### src/rtl/gol_pkg.sv
// Shared Game of Life definitions: grid geometry, loader FSM states and grid index helper.
package gol_pkg;

  localparam int GOL_ROWS = 16;
  localparam int GOL_COLS = 16;

  typedef enum logic [1:0] {
    ST_IDLE   = 2'd0,
    ST_FILL   = 2'd1,
    ST_COMMIT = 2'd2
  } loader_state_e;

  function automatic int grid_idx(input int r, input int c);
    return GOL_COLS * r + c;
  endfunction

endpackage

### src/rtl/gol_pattern_loader.sv
// Assembles seed rows from a valid/ready stream into a full frame and pulses load to the GoL core.
// Optional build macro GOL_LOADER_TIMEOUT_EN discards frames that stall for TIMEOUT_CYC cycles.
module gol_pattern_loader
  import gol_pkg::*;
#(
  parameter int ROWS  = GOL_ROWS,
  parameter int COLS  = GOL_COLS,
  parameter int CNT_W = 8
`ifdef GOL_LOADER_TIMEOUT_EN
  , parameter int TIMEOUT_CYC = 1024
`endif
) (
  input  logic                 clk,
  input  logic                 rst_n,
  input  logic                 row_valid,
  output logic                 row_ready,
  input  logic [COLS-1:0]      row_data,
  input  logic                 row_last,
  output logic                 load,
  output logic [ROWS*COLS-1:0] data,
  output logic                 frame_err,
  output logic [CNT_W-1:0]     frame_cnt,
  output logic                 busy
);

  localparam int IDX_W = (ROWS > 1) ? $clog2(ROWS) : 1;
  localparam logic [IDX_W-1:0] LAST_IDX = IDX_W'(ROWS - 1);

  loader_state_e          state_reg;
  logic [IDX_W-1:0]       row_idx_reg;
  logic [ROWS*COLS-1:0]   staging_reg;
  logic [ROWS*COLS-1:0]   staging_next;
  logic [IDX_W-1:0]       beat_idx;
  logic                   beat;
  logic                   at_last;
  logic                   timeout;

  assign beat     = row_valid && row_ready;
  // A frame always begins at row 0 from IDLE, whatever row_idx last held.
  assign beat_idx = (state_reg == ST_FILL) ? row_idx_reg : '0;
  assign at_last  = (beat_idx == LAST_IDX);

  always_comb begin
    staging_next = staging_reg;
    staging_next[COLS*beat_idx +: COLS] = row_data;
  end

`ifdef GOL_LOADER_TIMEOUT_EN
  localparam int IDLE_W = $clog2(TIMEOUT_CYC + 1);
  logic [IDLE_W-1:0] idle_cnt_reg;

  assign timeout = (state_reg == ST_FILL) && !beat &&
                   (idle_cnt_reg == IDLE_W'(TIMEOUT_CYC - 1));

  always_ff @(posedge clk or negedge rst_n) begin
    if (!rst_n) begin
      idle_cnt_reg <= '0;
    end else if (state_reg != ST_FILL || beat || timeout) begin
      idle_cnt_reg <= '0;
    end else begin
      idle_cnt_reg <= idle_cnt_reg + 1'b1;
    end
  end
`else
  assign timeout = 1'b0;
`endif

  always_ff @(posedge clk or negedge rst_n) begin
    if (!rst_n) begin
      state_reg   <= ST_IDLE;
      row_idx_reg <= '0;
      staging_reg <= '0;
      row_ready   <= 1'b0;
      load        <= 1'b0;
      data        <= '0;
      frame_err   <= 1'b0;
      frame_cnt   <= '0;
      busy        <= 1'b0;
    end else begin
      load      <= 1'b0;
      frame_err <= 1'b0;
      case (state_reg)
        ST_IDLE, ST_FILL: begin
          row_ready <= 1'b1;
          if (beat && (row_last != at_last)) begin
            // Short or long frame: the beat is consumed and the frame dropped.
            frame_err   <= 1'b1;
            staging_reg <= '0;
            row_idx_reg <= '0;
            state_reg   <= ST_IDLE;
            busy        <= 1'b0;
          end else if (beat && row_last) begin
            data        <= staging_next;
            load        <= 1'b1;
            frame_cnt   <= frame_cnt + 1'b1;
            row_ready   <= 1'b0;
            staging_reg <= '0;
            row_idx_reg <= '0;
            state_reg   <= ST_COMMIT;
            busy        <= 1'b1;
          end else if (beat) begin
            staging_reg <= staging_next;
            row_idx_reg <= beat_idx + 1'b1;
            state_reg   <= ST_FILL;
            busy        <= 1'b1;
          end else if (timeout) begin
            frame_err   <= 1'b1;
            staging_reg <= '0;
            row_idx_reg <= '0;
            state_reg   <= ST_IDLE;
            busy        <= 1'b0;
          end
        end
        ST_COMMIT: begin
          row_ready <= 1'b1;
          state_reg <= ST_IDLE;
          busy      <= 1'b0;
        end
        default: begin
          state_reg <= ST_IDLE;
          busy      <= 1'b0;
        end
      endcase
    end
  end

endmodule
### config.mk
export PLATFORM = ihp-sg13g2
export DESIGN_NAME = gol_pattern_loader
export DESIGN_NICKNAME = d
export VERILOG_FILES = /design/src/rtl/gol_pkg.sv /design/src/rtl/gol_pattern_loader.sv
export SDC_FILE = /design/constraint.sdc
export NUM_CORES = 1
export LEC_CHECK = 0
export ABC_CLOCK_PERIOD_IN_PS = 3800
export BUFFER_PORTS_ARGS = -buffer_cell sg13g2_buf_2
export CORE_AREA = 22 22 288 424
export DETAILED_ROUTE_END_ITERATION = 6
export DIE_AREA = 0 0 310 446
export SKIP_LAST_GASP = 1
export SYNTH_ARGS = -nofsm -noshare
export SYNTH_HDL_FRONTEND = slang
export SYNTH_SLANG_ARGS = --single-unit
### constraint.sdc
create_clock -name clk -period 3.8 [get_ports clk]
set_input_delay 0.38 -clock clk [delete_from_list [all_inputs] [get_ports clk]]
set_output_delay 0.38 -clock clk [all_outputs]
set_load 0.005 [all_outputs]
After elaboration in Yosys (flattened, before gate mapping)
Index checks and enable logic that the tools add are counted.
- ROM bits: 0
- logic and storage cells: 53
- bits in registers: 530
- memories: 0
- memory bits (writable): 0
- input port bits: 20
- output and inout bits: 268
- latch bits: 0
- bitwise gates (word level): 1
- reduce and logical (&&, ||, !) cells: 9
- equality and inequality tests: 5
- order comparisons: 0
- div/mod/pow operators: 0
- multiplexer cells: 24
- shift operators: 2
- multipliers: 0
- add/sub/neg operators: 3
- operators by type and width (cell ; number):
    256-bit 2-to-1 mux ; 3
    256-bit bitwise mux ; 1
    16-bit by 34-bit variable shift with 256-bit output, first input constant ; 1
    16-bit by 34-bit variable part select with 256-bit output ; 1
    8-bit negator with 34-bit output ; 1
    4-bit 2-to-1 mux ; 4
    1-bit 2-to-1 mux ; 11
    8-bit by 1-bit adder with 8-bit output, second input constant ; 1
    2-bit 2-to-1 mux ; 4
    4-bit by 1-bit adder with 4-bit output, second input constant ; 1
    4-bit == test, second input constant ; 1
    4-bit != test, second input constant ; 1
    1-bit logical AND ; 3
    3-bit AND reduction ; 1
    3-bit nonzero test ; 1
    2-bit by 1-bit == test with 1-bit output, second input constant ; 1
    2-bit == test, second input constant ; 1
    2-bit logical NOT ; 1
    1-bit case mux with 2 select lines ; 1
    2-bit AND reduction ; 1
    2-bit nonzero test ; 1
    2-bit OR reduction ; 1
    1-bit != test ; 1
    1-bit inverter ; 1

Logic depth before layout (Yosys ltp)
Gate-level depths: netlist of run 1.
- depth in word-level cells: 8
- gate-level depth with buffers: 10

Least setup slack after synthesis of run 1
Ideal clock, no wire load.
- path kind: input port to flip-flop
- start point: input row_last
- end point: register data[178]
- path slack: 2.494 ns
- stages on the path: 7
- data required time: 3.678 ns
- arrival time: 1.185 ns
- library setup time: 0.122 ns
- cell sequence: buf_2 > nand3_1 > nor4_1 > buf_2 > buf_8 > buf_4 > mux2_1
- cells in the longest elaborated chain, start to end: 4
- elaborated cells on any way between the ends: 5
- those cells by class: 1 x eq/ne; 1 x bitwise; 3 x reduce/logical
- ends and longest elaborated chain (element ; RTL line ; source):
    start: declaration ; gol_pattern_loader.sv:18 ; input logic row_last,
    1-bit != test ; gol_pattern_loader.sv:85 ; if (beat && (row_last != at_last)) begin
    1-bit logical AND ; gol_pattern_loader.sv:85 ;
    1-bit inverter (no line) ; - ;
    3-bit AND reduction (no line) (*) ; - ;
    end signal: assignment ; gol_pattern_loader.sv:93 ; data <= staging_next;
    end: declaration ; gol_pattern_loader.sv:20 ; output logic [ROWS*COLS-1:0] data,
Every way passes the cells marked *; elsewhere a longest branch is shown, timed or not.
A chain may end at the register's enable or synchronous reset.

Final worst setup path of run 1
- start point: register row_idx_reg[2]
- end point: register data[222]
- cells in the longest elaborated chain, start to end: 6
- elaborated cells on any way between the ends: 10
- those cells by class: 1 x add/sub; 2 x eq/ne; 2 x shift; 2 x mux; 1 x bitwise; 2 x reduce/logical
- ends and longest elaborated chain (element ; RTL line ; source):
    start: declaration ; gol_pattern_loader.sv:30 ; logic [IDX_W-1:0] row_idx_reg;
    start signal: assignment ; gol_pattern_loader.sv:103 ; row_idx_reg <= beat_idx + 1'b1;
    4-bit 2-to-1 mux (*) ; gol_pattern_loader.sv:40 ; assign beat_idx = (state_reg == ST_FILL) ? row_idx_reg : '0;
    parallel branches: the longest is 5 deep, another holds 8-bit negator with 34-bit output ; - ;
Every way passes the cells marked *.

==> reports/results.txt, run 1 <==
Setup Buffers After CTS -> 0
Post-Syn Area per Cell -> 20.2 sq um
Outcome -> finished, violations left
Required time of the worst setup path -> 4000 ps
Remaining DRCs -> 0
GP Congestion -> 0.546
Worst min-delay path startpoint -> row_valid
Post-Place Worst Slack -> 1580 ps
Clock Path Buffers -> 3
Root Buffer -> buf_16
Core Rows -> 106
Worst Max-Slew Pin Slew -> 1040 ps
CP max-delay cell -> nor3_1
Cell Area, Synth -> 47300 sq um
DP HPWL -> 85.3 mm
Final Cycle Share -> 59.6%
Peak supply drop -> 0.00848 V
Cells after Synth -> 2346
# Max-Cap Violations -> 0
Cell Chain, Critical Path -> buf_1 -> nand2_2 -> nor3_1 -> buf_1 -> buf_1 -> mux2_1 -> mux2_1
Reg2reg end -> data[222]
Metal3 wire len -> 50.5 mm
Register bit total from synthesis -> 514
Reg2reg setup slack -> 1530 ps
CTS resizes -> 0
Layout Skew -> 12.4 ps
Launch point of the worst reg-to-reg path -> row_idx_reg[2]
Stages on worst setup path -> 7
Iter 0 DRT Violations -> 1436
Worst slew margin -> 58.6%
CP delay by family, top -> simple AND/OR/NAND/NOR gates
Vias/cell -> 7.19
Die width -> 310 um
Max Slew Vio Count -> 0
Hold-fix buffers, CTS -> 0
Cell mode on critical path -> buf_1
CTS sink count -> 514
Metal4 WL -> 5.12 mm
Share of post-route cells with drive strength above 1 -> 14.2%
Crit path kind -> reg -> reg
Synth area leader -> dfrbpq_1
Routed vias -> 20600
Metal2 wire length -> 56.6 mm
Clock Pin Slew Worst Setup and Hold Paths -> 30 ps
Largest net degree at the start of global routing -> 17
Worst Hold Class -> in -> reg
ANT cells -> 0
Antenna violations before repair -> 0
Post-synthesis cell type count -> 28
Synth cell count leaders -> 514 x dfrbpq_1, 496 x mux2_1, 358 x nand4_1, 250 x nand3_1, 185 x nand2_1
Crit path largest cell delay -> 770 ps
Worst hold path cell count -> 3
Post-DRT Antenna Nets -> 0
CTS tree -> built
Total grt overflow -> 0
Worst-skew pair later-pin latency -> 330 ps
Synth-to-Final Area Change -> 14.1%
Violated checks -> max-fanout violations
Worst path arrival time -> 2470 ps
Drt pass-1 iters -> 5
Layout Utilization -> 50.7%
Synth top area cells -> dfrbpq_1 53%, mux2_1 19%, nand4_1 8.2%, nand3_1 4.8%, nand2_1 2.8%
DR top layer -> Metal5
Critical path buffer and inverter count -> 3
Fin nets -> 2873
Final setup violation count -> 0
First-pass GRT wire length -> 166 mm
CP startpoint kind -> flip-flop
Number of H-tree levels -> 4
Endpoints failing hold -> 0
Vias in the first global route -> 21000
Routed Wire Length -> 112 mm
Hold EP -> state_reg[1]
Max-fanout violation count -> 1
Most common cell in the netlist -> dfrbpq_1
Post-layout min period -> 2270 ps
GRT Total Usage -> 10.4%
Crit-path max FO -> 8
Final setup slack of the worst path -> 1530 ps
Area share of the largest cell type after synthesis -> 53.2%
Seq/Total Area, Yosys -> 53.2%
CTS buffer count -> 82
CP endpoint kind -> flip-flop
Die ar. -> 138000 sq um
IO Pins -> 288
Die Height -> 446 um
Max reg flops -> 256
LEAKAGE -> 3660 nW
Synth Warn # -> 1
Syn_nets -> 2366
Setup tns final -> 0 ps
Post-synth top flop -> dfrbpq_1
Starting density of the core -> 44.4%
Unrepaired setup endpoints after global routing -> false
Routed wire length per instance -> 39.2 um
Fmax -> 0.441 GHz
Power per cell area -> 253 nW/um^2
Core Region -> 107000 sq um
N_taps -> 0
I/O Buffers -> 287
R2R depth -> 7
[metal layers]
layer	up-vias	global-route usage (%)
Metal1	9899	-
Metal3	749	16.4
Metal2	9968	25.7
Metal5	-	0
Metal4	10	0.634
[kinds of logic (layout without fill, tap and decap cells)]
group           after synthesis  count (layout)  share of synthesized area [%]
simple gates                857             857                           17.4
flops                       514             514                           53.2
mux                         496             496                           19.0
buf+inv                     388             909                           8.51
compound gates               82              82                           1.59
xor+xnor                      9               9                          0.276
[cell type report]
cell class	count	area, sq um
Fill cell	5772	52600
Clock buffer	98	4450
Multi-Input combinational cell	1444	18100
Inverter	83	452
Timing Repair Buffer	728	5820
Sequential cell	514	25200
[per-stage QoR]
step | std cells | hold WS, ps | cell area, sq um | power, W
finish | 2867 | 270 | 54000 | 0.0136
global route | 2867 | 223 | 54000 | 0.0139
CTS | 2867 | 204 | 54000 | 0.0137
detailed placement | 2769 | 273 | 49500 | 0.00819
global placement | 2769 | 272 | 49500 | 0.00817
floorplan | 2346 | 262 | 47300 | 0.00795
[worst register-to-register path, stage delays in order (launching register included)]
cell,delay [ps]
dfrbpq_1,210
buf_1,180
nand2_2,130
nor3_1,770
buf_1,330
buf_1,190
mux2_1,210
mux2_1,120
[report_power, final]
group / internal [W] / switching (W)
clock network: 0.00374 / 0.00177
registers: 0.00751 / 0.0000677
logic: 0.000181 / 0.000380
total: 0.0114 / 0.00222
[worst max-delay path by stage]
stage                         startpoint          endpoint  slack (ps)
after global placement    row_idx_reg[2]         data[222]        1600
after detailed placement  row_idx_reg[2]         data[222]        1580
after global routing      row_idx_reg[0]  staging_reg[146]        1390
after floorplan                 row_last         data[178]        2490
final                     row_idx_reg[2]         data[222]        1530
after CTS                 row_idx_reg[2]         data[222]        1560
[cells in the final DEF, fill, tap and decap left out]
master	instances
dfrbpq_1	514
mux2_1	496
buf_1	433
nand4_1	358
buf_2	295
nand3_1	250
nand2_1	185
buf_16	98
inv_1	83
o21ai_1	69
nor3_2	12
nor4_1	11
nor3_1	11
a21oi_1	11
nor2_1	9
xnor2_1	8
nor2b_1	7
nand2b_1	6
and2_1	2
a21o_1	2
nand2_2	1
nand3b_1	1
or3_1	1
and4_1	1
xor2_1	1
or2_1	1
nor4_2	1
(Power assumes the default switching activity.)
==> run 2, diff against run 1 <==
--- a/config.mk
+++ b/config.mk
@@ -5,7 +5,7 @@
 export SDC_FILE = /design/constraint.sdc
 export NUM_CORES = 1
 export LEC_CHECK = 0
-export ABC_CLOCK_PERIOD_IN_PS = 3800
+export ABC_CLOCK_PERIOD_IN_PS = 2250
 export BUFFER_PORTS_ARGS = -buffer_cell sg13g2_buf_2
 export CORE_AREA = 22 22 288 424
 export DETAILED_ROUTE_END_ITERATION = 6
==> constraint.sdc (replaced) <==
create_clock -name clk -period 2.25 [get_ports clk]
set_input_delay 0.225 -clock clk [delete_from_list [all_inputs] [get_ports clk]]
set_output_delay 0.225 -clock clk [all_outputs]
set_load 0.005 [all_outputs]
==> run 2 against run 1 <==
The run still ends with max-fanout violations unresolved. Register-to-register slack worse by 1200 ps. Critical path depth grew 1. Sequential power up 69%. Die area is the same. Clock-buffer cell count stayed put. Global-route usage is 0.18 points higher. Largest cell class unchanged. Combinational power is 75% higher. Wire length grew 2.1%. Fmax increased by 21%. Sequential share of layout area shrank 0.66 points. Largest power group unchanged. Clock skew grew 11 ps. Sequential cell count stayed put. Critical endpoint is now staging_reg[198].
==> reports/results.txt, run 2 (same netlist as run 1, synthesis figures left out) <==
Post-DRT Antenna Nets -> 0
Max-fanout violation count -> 1
Worst Max-Slew Pin Slew -> 577 ps
Worst slew margin -> 77.0%
Worst Hold Class -> in -> reg
FF/Latch Area -> 25200 sq um
Peak supply drop -> 0.00897 V
Fmax -> 0.536 GHz
Launch point of the worst reg-to-reg path -> state_reg[0]
CP startpoint kind -> flip-flop
Critical Path Source -> state_reg[0]
Power, Total -> 0.0231 W
Max reg flops -> 256
Die Height -> 446 um
Crit path largest cell delay -> 300 ps
First-pass GRT wire length -> 168 mm
Clock Path Buffers -> 3
Violated checks -> max-fanout violations
Endpoints failing hold -> 0
Cell Chain, Critical Path -> nor2b_1 -> buf_1 -> nand4_1 -> buf_1 -> buf_1 -> buf_1 -> nand4_1 -> nand3_1
Setup crit end -> staging_reg[198]
Routed Wire Length -> 115 mm
CTS tree -> built
CP max-delay cell -> nor2b_1
LEAKAGE -> 3630 nW
Fin nets -> 2941
Total grt overflow -> 0
Post-layout min period -> 1870 ps
ANT cells -> 0
Number of H-tree levels -> 4
Outcome -> finished, violations left
Core Region -> 107000 sq um
Layout Utilization -> 51.4%
# Max-Cap Violations -> 0
Required time of the worst setup path -> 2450 ps
Power per cell area -> 421 nW/um^2
Multi-input gate area -> 18100 sq um
Synth-to-Final Area Change -> 15.8%
Routed vias -> 20800
CTS sink count -> 514
Starting density of the core -> 44.4%
Crit path kind -> reg -> reg
Iter 0 DRT Violations -> 1599
N_taps -> 0
IO Pins -> 288
Setup tns final -> 0 ps
Reg2reg end -> staging_reg[198]
R2R depth -> 8
Share of post-route cells with drive strength above 1 -> 15.5%
Die ar. -> 138000 sq um
Remaining DRCs -> 0
Die width -> 310 um
Final setup violation count -> 0
Vias/cell -> 7.08
Max Slew Vio Count -> 0
DP HPWL -> 87.8 mm
CTS buffer count -> 82
Reg2reg setup slack -> 380 ps
Number of fill cells -> 5716
Worst path arrival time -> 2060 ps
Antenna violations before repair -> 0
Worst-skew pair later-pin latency -> 350 ps
Largest net degree at the start of global routing -> 17
Final Cycle Share -> 82.9%
Core Rows -> 106
Crit-path max FO -> 8
Root Buffer -> buf_16
I/O Buffers -> 287
Layout Skew -> 23.3 ps
GRT Total Usage -> 10.6%
Most common cell after layout, fill and taps aside -> dfrbpq_1
Vias in the first global route -> 21100
Drt pass-1 iters -> 5
GP Congestion -> 0.551
Commonest cells after routing, fill and taps aside -> 514 x dfrbpq_1, 496 x mux2_1, 452 x buf_1
Unrepaired setup endpoints after global routing -> false
Setup Buffers After CTS -> 0
Routed wire length per instance -> 39.1 um
Clock Pin Slew Worst Setup and Hold Paths -> 30 ps
CP endpoint kind -> flip-flop
Cell mode on critical path -> buf_1
-- run 2: cell types whose count changed in the layout (fill, tap and decap cells not counted), sizes merged --
cell         change
buf             +66
dlygate4sd3      +2
-- run 2: where the power goes --
part | internal [W] | total, W | switching, W
combinational | 0.000328 | 0.000980 | 0.000652
sequential | 0.0127 | 0.0128 | 0.000121
clock | 0.00631 | 0.00928 | 0.00296
-- run 2: final cells by class --
type                    count  share of cell area (%)
clock buffers              98                    8.12
inverters                  83                   0.825
multi-input cells        1444                    33.0
flip-flops and latches    514                    46.0
repair buffers            796                    12.0
-- run 2: worst min path at each step --
stage,from,to,slack (ps),depth (start not counted)
finish,row_data[15],staging_reg[223],150,3
floorplan,staging_reg[196],staging_reg[196],260,2
CTS,row_valid,state_reg[0],60,3
global route,row_data[0],staging_reg[176],4,3
global placement,frame_cnt[7],frame_cnt[7],270,1
detailed placement,frame_cnt[7],frame_cnt[7],280,1
-- run 2: layer usage --
| layer | track usage (%) | part of all wire (%) | vias up | wire length, um |
|---|---|---|---|---|
| Metal1 | - | - | 10000 | - |
| Metal2 | 26.2 | 50 | 10000 | 57800 |
| Metal3 | 16.8 | 45 | 729 | 51900 |
| Metal4 | 0.379 | 4.2 | 4 | 4800 |
| Metal5 | 0.0442 | 0.12 | - | 141 |
-- run 2: what timing repair did --
action | 4_1_cts | 5_1_grt
hold buffers | 0 | 2
gates resized for setup | 0 | 0
endpoints found under the hold margin | 0 | 2
-- run 2: critical path, delay by kind of cell, from the launching register on --
| family | cells | cell delay, ps |
|---|---|---|
| AND/OR/NAND/NOR | 4 | 680 |
| buffers and inverters | 4 | 830 |
| flip-flops | 1 | 220 |
-- run 2: per-stage QoR --
stage          hold slack, ps  instances  instance area (sq um)  setup WS (ps)
2_1_floorplan             262       2346                  47300           1040
3_3_place_gp              272       2835                  50300            471
3_5_place_dp              276       2835                  50300            416
4_1_cts                  58.8       2933                  54700            401
5_1_grt                  4.33       2935                  54800            193
6_report                  151       2935                  54800            385
==> run 3, diff against run 2 <==
--- a/config.mk
+++ b/config.mk
@@ -5,7 +5,7 @@
 export SDC_FILE = /design/constraint.sdc
 export NUM_CORES = 1
 export LEC_CHECK = 0
-export ABC_CLOCK_PERIOD_IN_PS = 2250
+export ABC_CLOCK_PERIOD_IN_PS = 1760
 export BUFFER_PORTS_ARGS = -buffer_cell sg13g2_buf_2
 export CORE_AREA = 22 22 288 424
 export DETAILED_ROUTE_END_ITERATION = 6
==> constraint.sdc (replaced) <==
create_clock -name clk -period 1.76 [get_ports clk]
set_input_delay 0.176 -clock clk [delete_from_list [all_inputs] [get_ports clk]]
set_output_delay 0.176 -clock clk [all_outputs]
set_load 0.005 [all_outputs]
==> run 3 against run 2 <==
The run still ends with max-fanout violations unresolved. Global-route usage barely moved. Via count rose by 1.1%. Register-to-register slack got worse by 300 ps. Largest cell class unchanged. Clock power rose by 28%. Utilization rose by 0.43 points. Sequential cell count did not move. Critical path depth did not move. Combinational power rose by 31%. Non-clock buffer count rose by 44. Design area rose by 0.84%.
==> reports/results.txt, run 3 (same netlist as run 1, synthesis figures left out) <==
CP delay by family, top -> buffers and inverters
Worst Max-Slew Pin Slew -> 387 ps
Routing usage on Metal3 -> 16.4%
Synth-to-Final Area Change -> 16.8%
Die width -> 310 um
LEAKAGE -> 3610 nW
ANT cells -> 0
DP HPWL -> 87.7 mm
Clock Path Buffers -> 3
Final setup violation count -> 0
Metal4 WL -> 5.10 mm
Antenna violations before repair -> 0
GP Congestion -> 0.551
Share of post-route cells with drive strength above 1 -> 16.6%
Worst path arrival time -> 1880 ps
Peak supply drop -> 0.0122 V
Total grt overflow -> 0
Fin nets -> 2985
Metal4 Track Usage GR -> 0.311%
Root Buffer -> buf_16
Endpoints failing hold -> 0
Worst slew margin -> 84.5%
GRT Max-Usage Layer -> Metal2
Fmax -> 0.598 GHz
Iter 0 DRT Violations -> 1517
CP endpoint kind -> flip-flop
Dpl cell area -> 50700 sq um
Violated checks -> max-fanout violations
CP startpoint kind -> flip-flop
Worst Hold Class -> in -> reg
Drt pass-1 iters -> 5
CTS tree -> built
Vias in the first global route -> 21200
Core Rows -> 106
Crit path kind -> reg -> reg
Largest net degree at the start of global routing -> 17
Cell mode on critical path -> buf_1
Routed vias -> 21000
CTS sink count -> 514
I/O Buffers -> 287
First-pass GRT wire length -> 168 mm
Max-fanout violation count -> 1
Die ar. -> 138000 sq um
Required time of the worst setup path -> 1970 ps
Post-layout min period -> 1670 ps
Power per cell area -> 535 nW/um^2
CTS buffer count -> 82
Metal2 Use GR -> 26.8%
Clock Pin Slew Worst Setup and Hold Paths -> 30 ps
Setup Buffers After CTS -> 0
CP max-delay cell -> buf_1
# Max-Cap Violations -> 0
Metal3 wire len -> 50.5 mm
Routed wire length per instance -> 38.5 um
Routed Wire Length -> 115 mm
Starting density of the core -> 44.4%
Metal2 wire length -> 58.9 mm
Crit path largest cell delay -> 240 ps
IO Pins -> 288
Critical path buffer and inverter count -> 4
Max reg flops -> 256
Worst-skew pair later-pin latency -> 330 ps
Commonest cells after routing, fill and taps aside -> 514 x dfrbpq_1, 496 x mux2_1, 462 x buf_1
Unrepaired setup endpoints after global routing -> true
Post-Place Worst Slack -> 76.7 ps
GRT Total Usage -> 10.6%
N_taps -> 0
Die Height -> 446 um
Final setup slack of the worst path -> 88.7 ps
Vias/cell -> 7.06
Outcome -> finished, violations left
Most common cell after layout, fill and taps aside -> dfrbpq_1
Max Slew Vio Count -> 0
Cell Chain, Critical Path -> nand2b_1 -> buf_1 -> buf_1 -> nor4_1 -> buf_1 -> buf_1 -> nand4_1 -> nand3_1
Remaining DRCs -> 0
Crit-path max FO -> 8
Core Region -> 107000 sq um
Finished Cell Area -> 55200 sq um
Number of H-tree levels -> 4
Post-DRT Antenna Nets -> 0
Layout Skew -> 6.86 ps
Final Cycle Share -> 95.0%
run 3: cell types whose count changed in the layout (fill, tap and decap cells not counted), moves of 2 or more:
cell | previous run | this run
buf_2 | 326 | 355
buf_1 | 452 | 462
buf_4 | 6 | 10
buf_8 | 10 | 12
nor4_1 | 11 | 9
nor4_2 | 1 | 3
run 3: what timing repair did:
action / in CTS / in global routing
hold endpoints to repair: 1 / 0
setup endpoints to repair: 0 / 40
hold buffers: 1 / 0
resized for setup: 0 / 11
run 3: where the power goes:
part | switching, W | total, W | internal, W
sequential | 0.000159 | 0.0164 | 0.0162
clock | 0.00379 | 0.0119 | 0.00807
combinational | 0.000842 | 0.00128 | 0.000439
total | 0.00479 | 0.0295 | 0.0247
run 3: layout make-up:
cell class / count / area, sq um
Fill cell: 5708 / 51300
Multi-Input combinational cell: 1444 / 18100
Sequential cell: 514 / 25200
Clock buffer: 98 / 4450
Inverter: 83 / 452
Timing Repair Buffer: 840 / 7020
run 3: worst register-to-register path, stage by stage (launching register included):
cell and delay [ps]:
dfrbpq_1 230, nand2b_1 170, buf_1 160, buf_1 140, nor4_1 150, buf_1 240, buf_1 220, nand4_1 180
nand3_1 60
run 3: worst paths after layout:
| check | startpoint | to | slack [ps] | depth (start not counted) |
|---|---|---|---|---|
| min in group asynchronous | rst_n | staging_reg[33] | 260 | 2 |
| max in group asynchronous | rst_n | data[27] | 910 | 4 |
| max | state_reg[1] | staging_reg[18] | 90 | 8 |
| max reg2reg | state_reg[1] | staging_reg[18] | 90 | 8 |
| min reg2reg | frame_cnt[7] | frame_cnt[7] | 290 | 1 |
| min | row_last | state_reg[1] | 90 | 3 |
run 3: layer usage:
metal	vias up	share of wire [%]
Metal1	10200	-
Metal3	804	44
Metal4	11	4.5
Metal5	-	0.024
Metal2	10100	51
run 3: per-stage QoR:
step	TNS (ps)	util, %	total power, W	instances	hold slack (ps)
after floorplan	0	-	0.0172	2346	262
after global placement	0	47.6	0.0177	2880	271
after detailed placement	0	47.6	0.0177	2880	282
after CTS	0	51.8	0.0295	2979	28.9
after global routing	-69.3	51.8	0.0301	2979	39.9
final	0	51.8	0.0295	2979	87.1
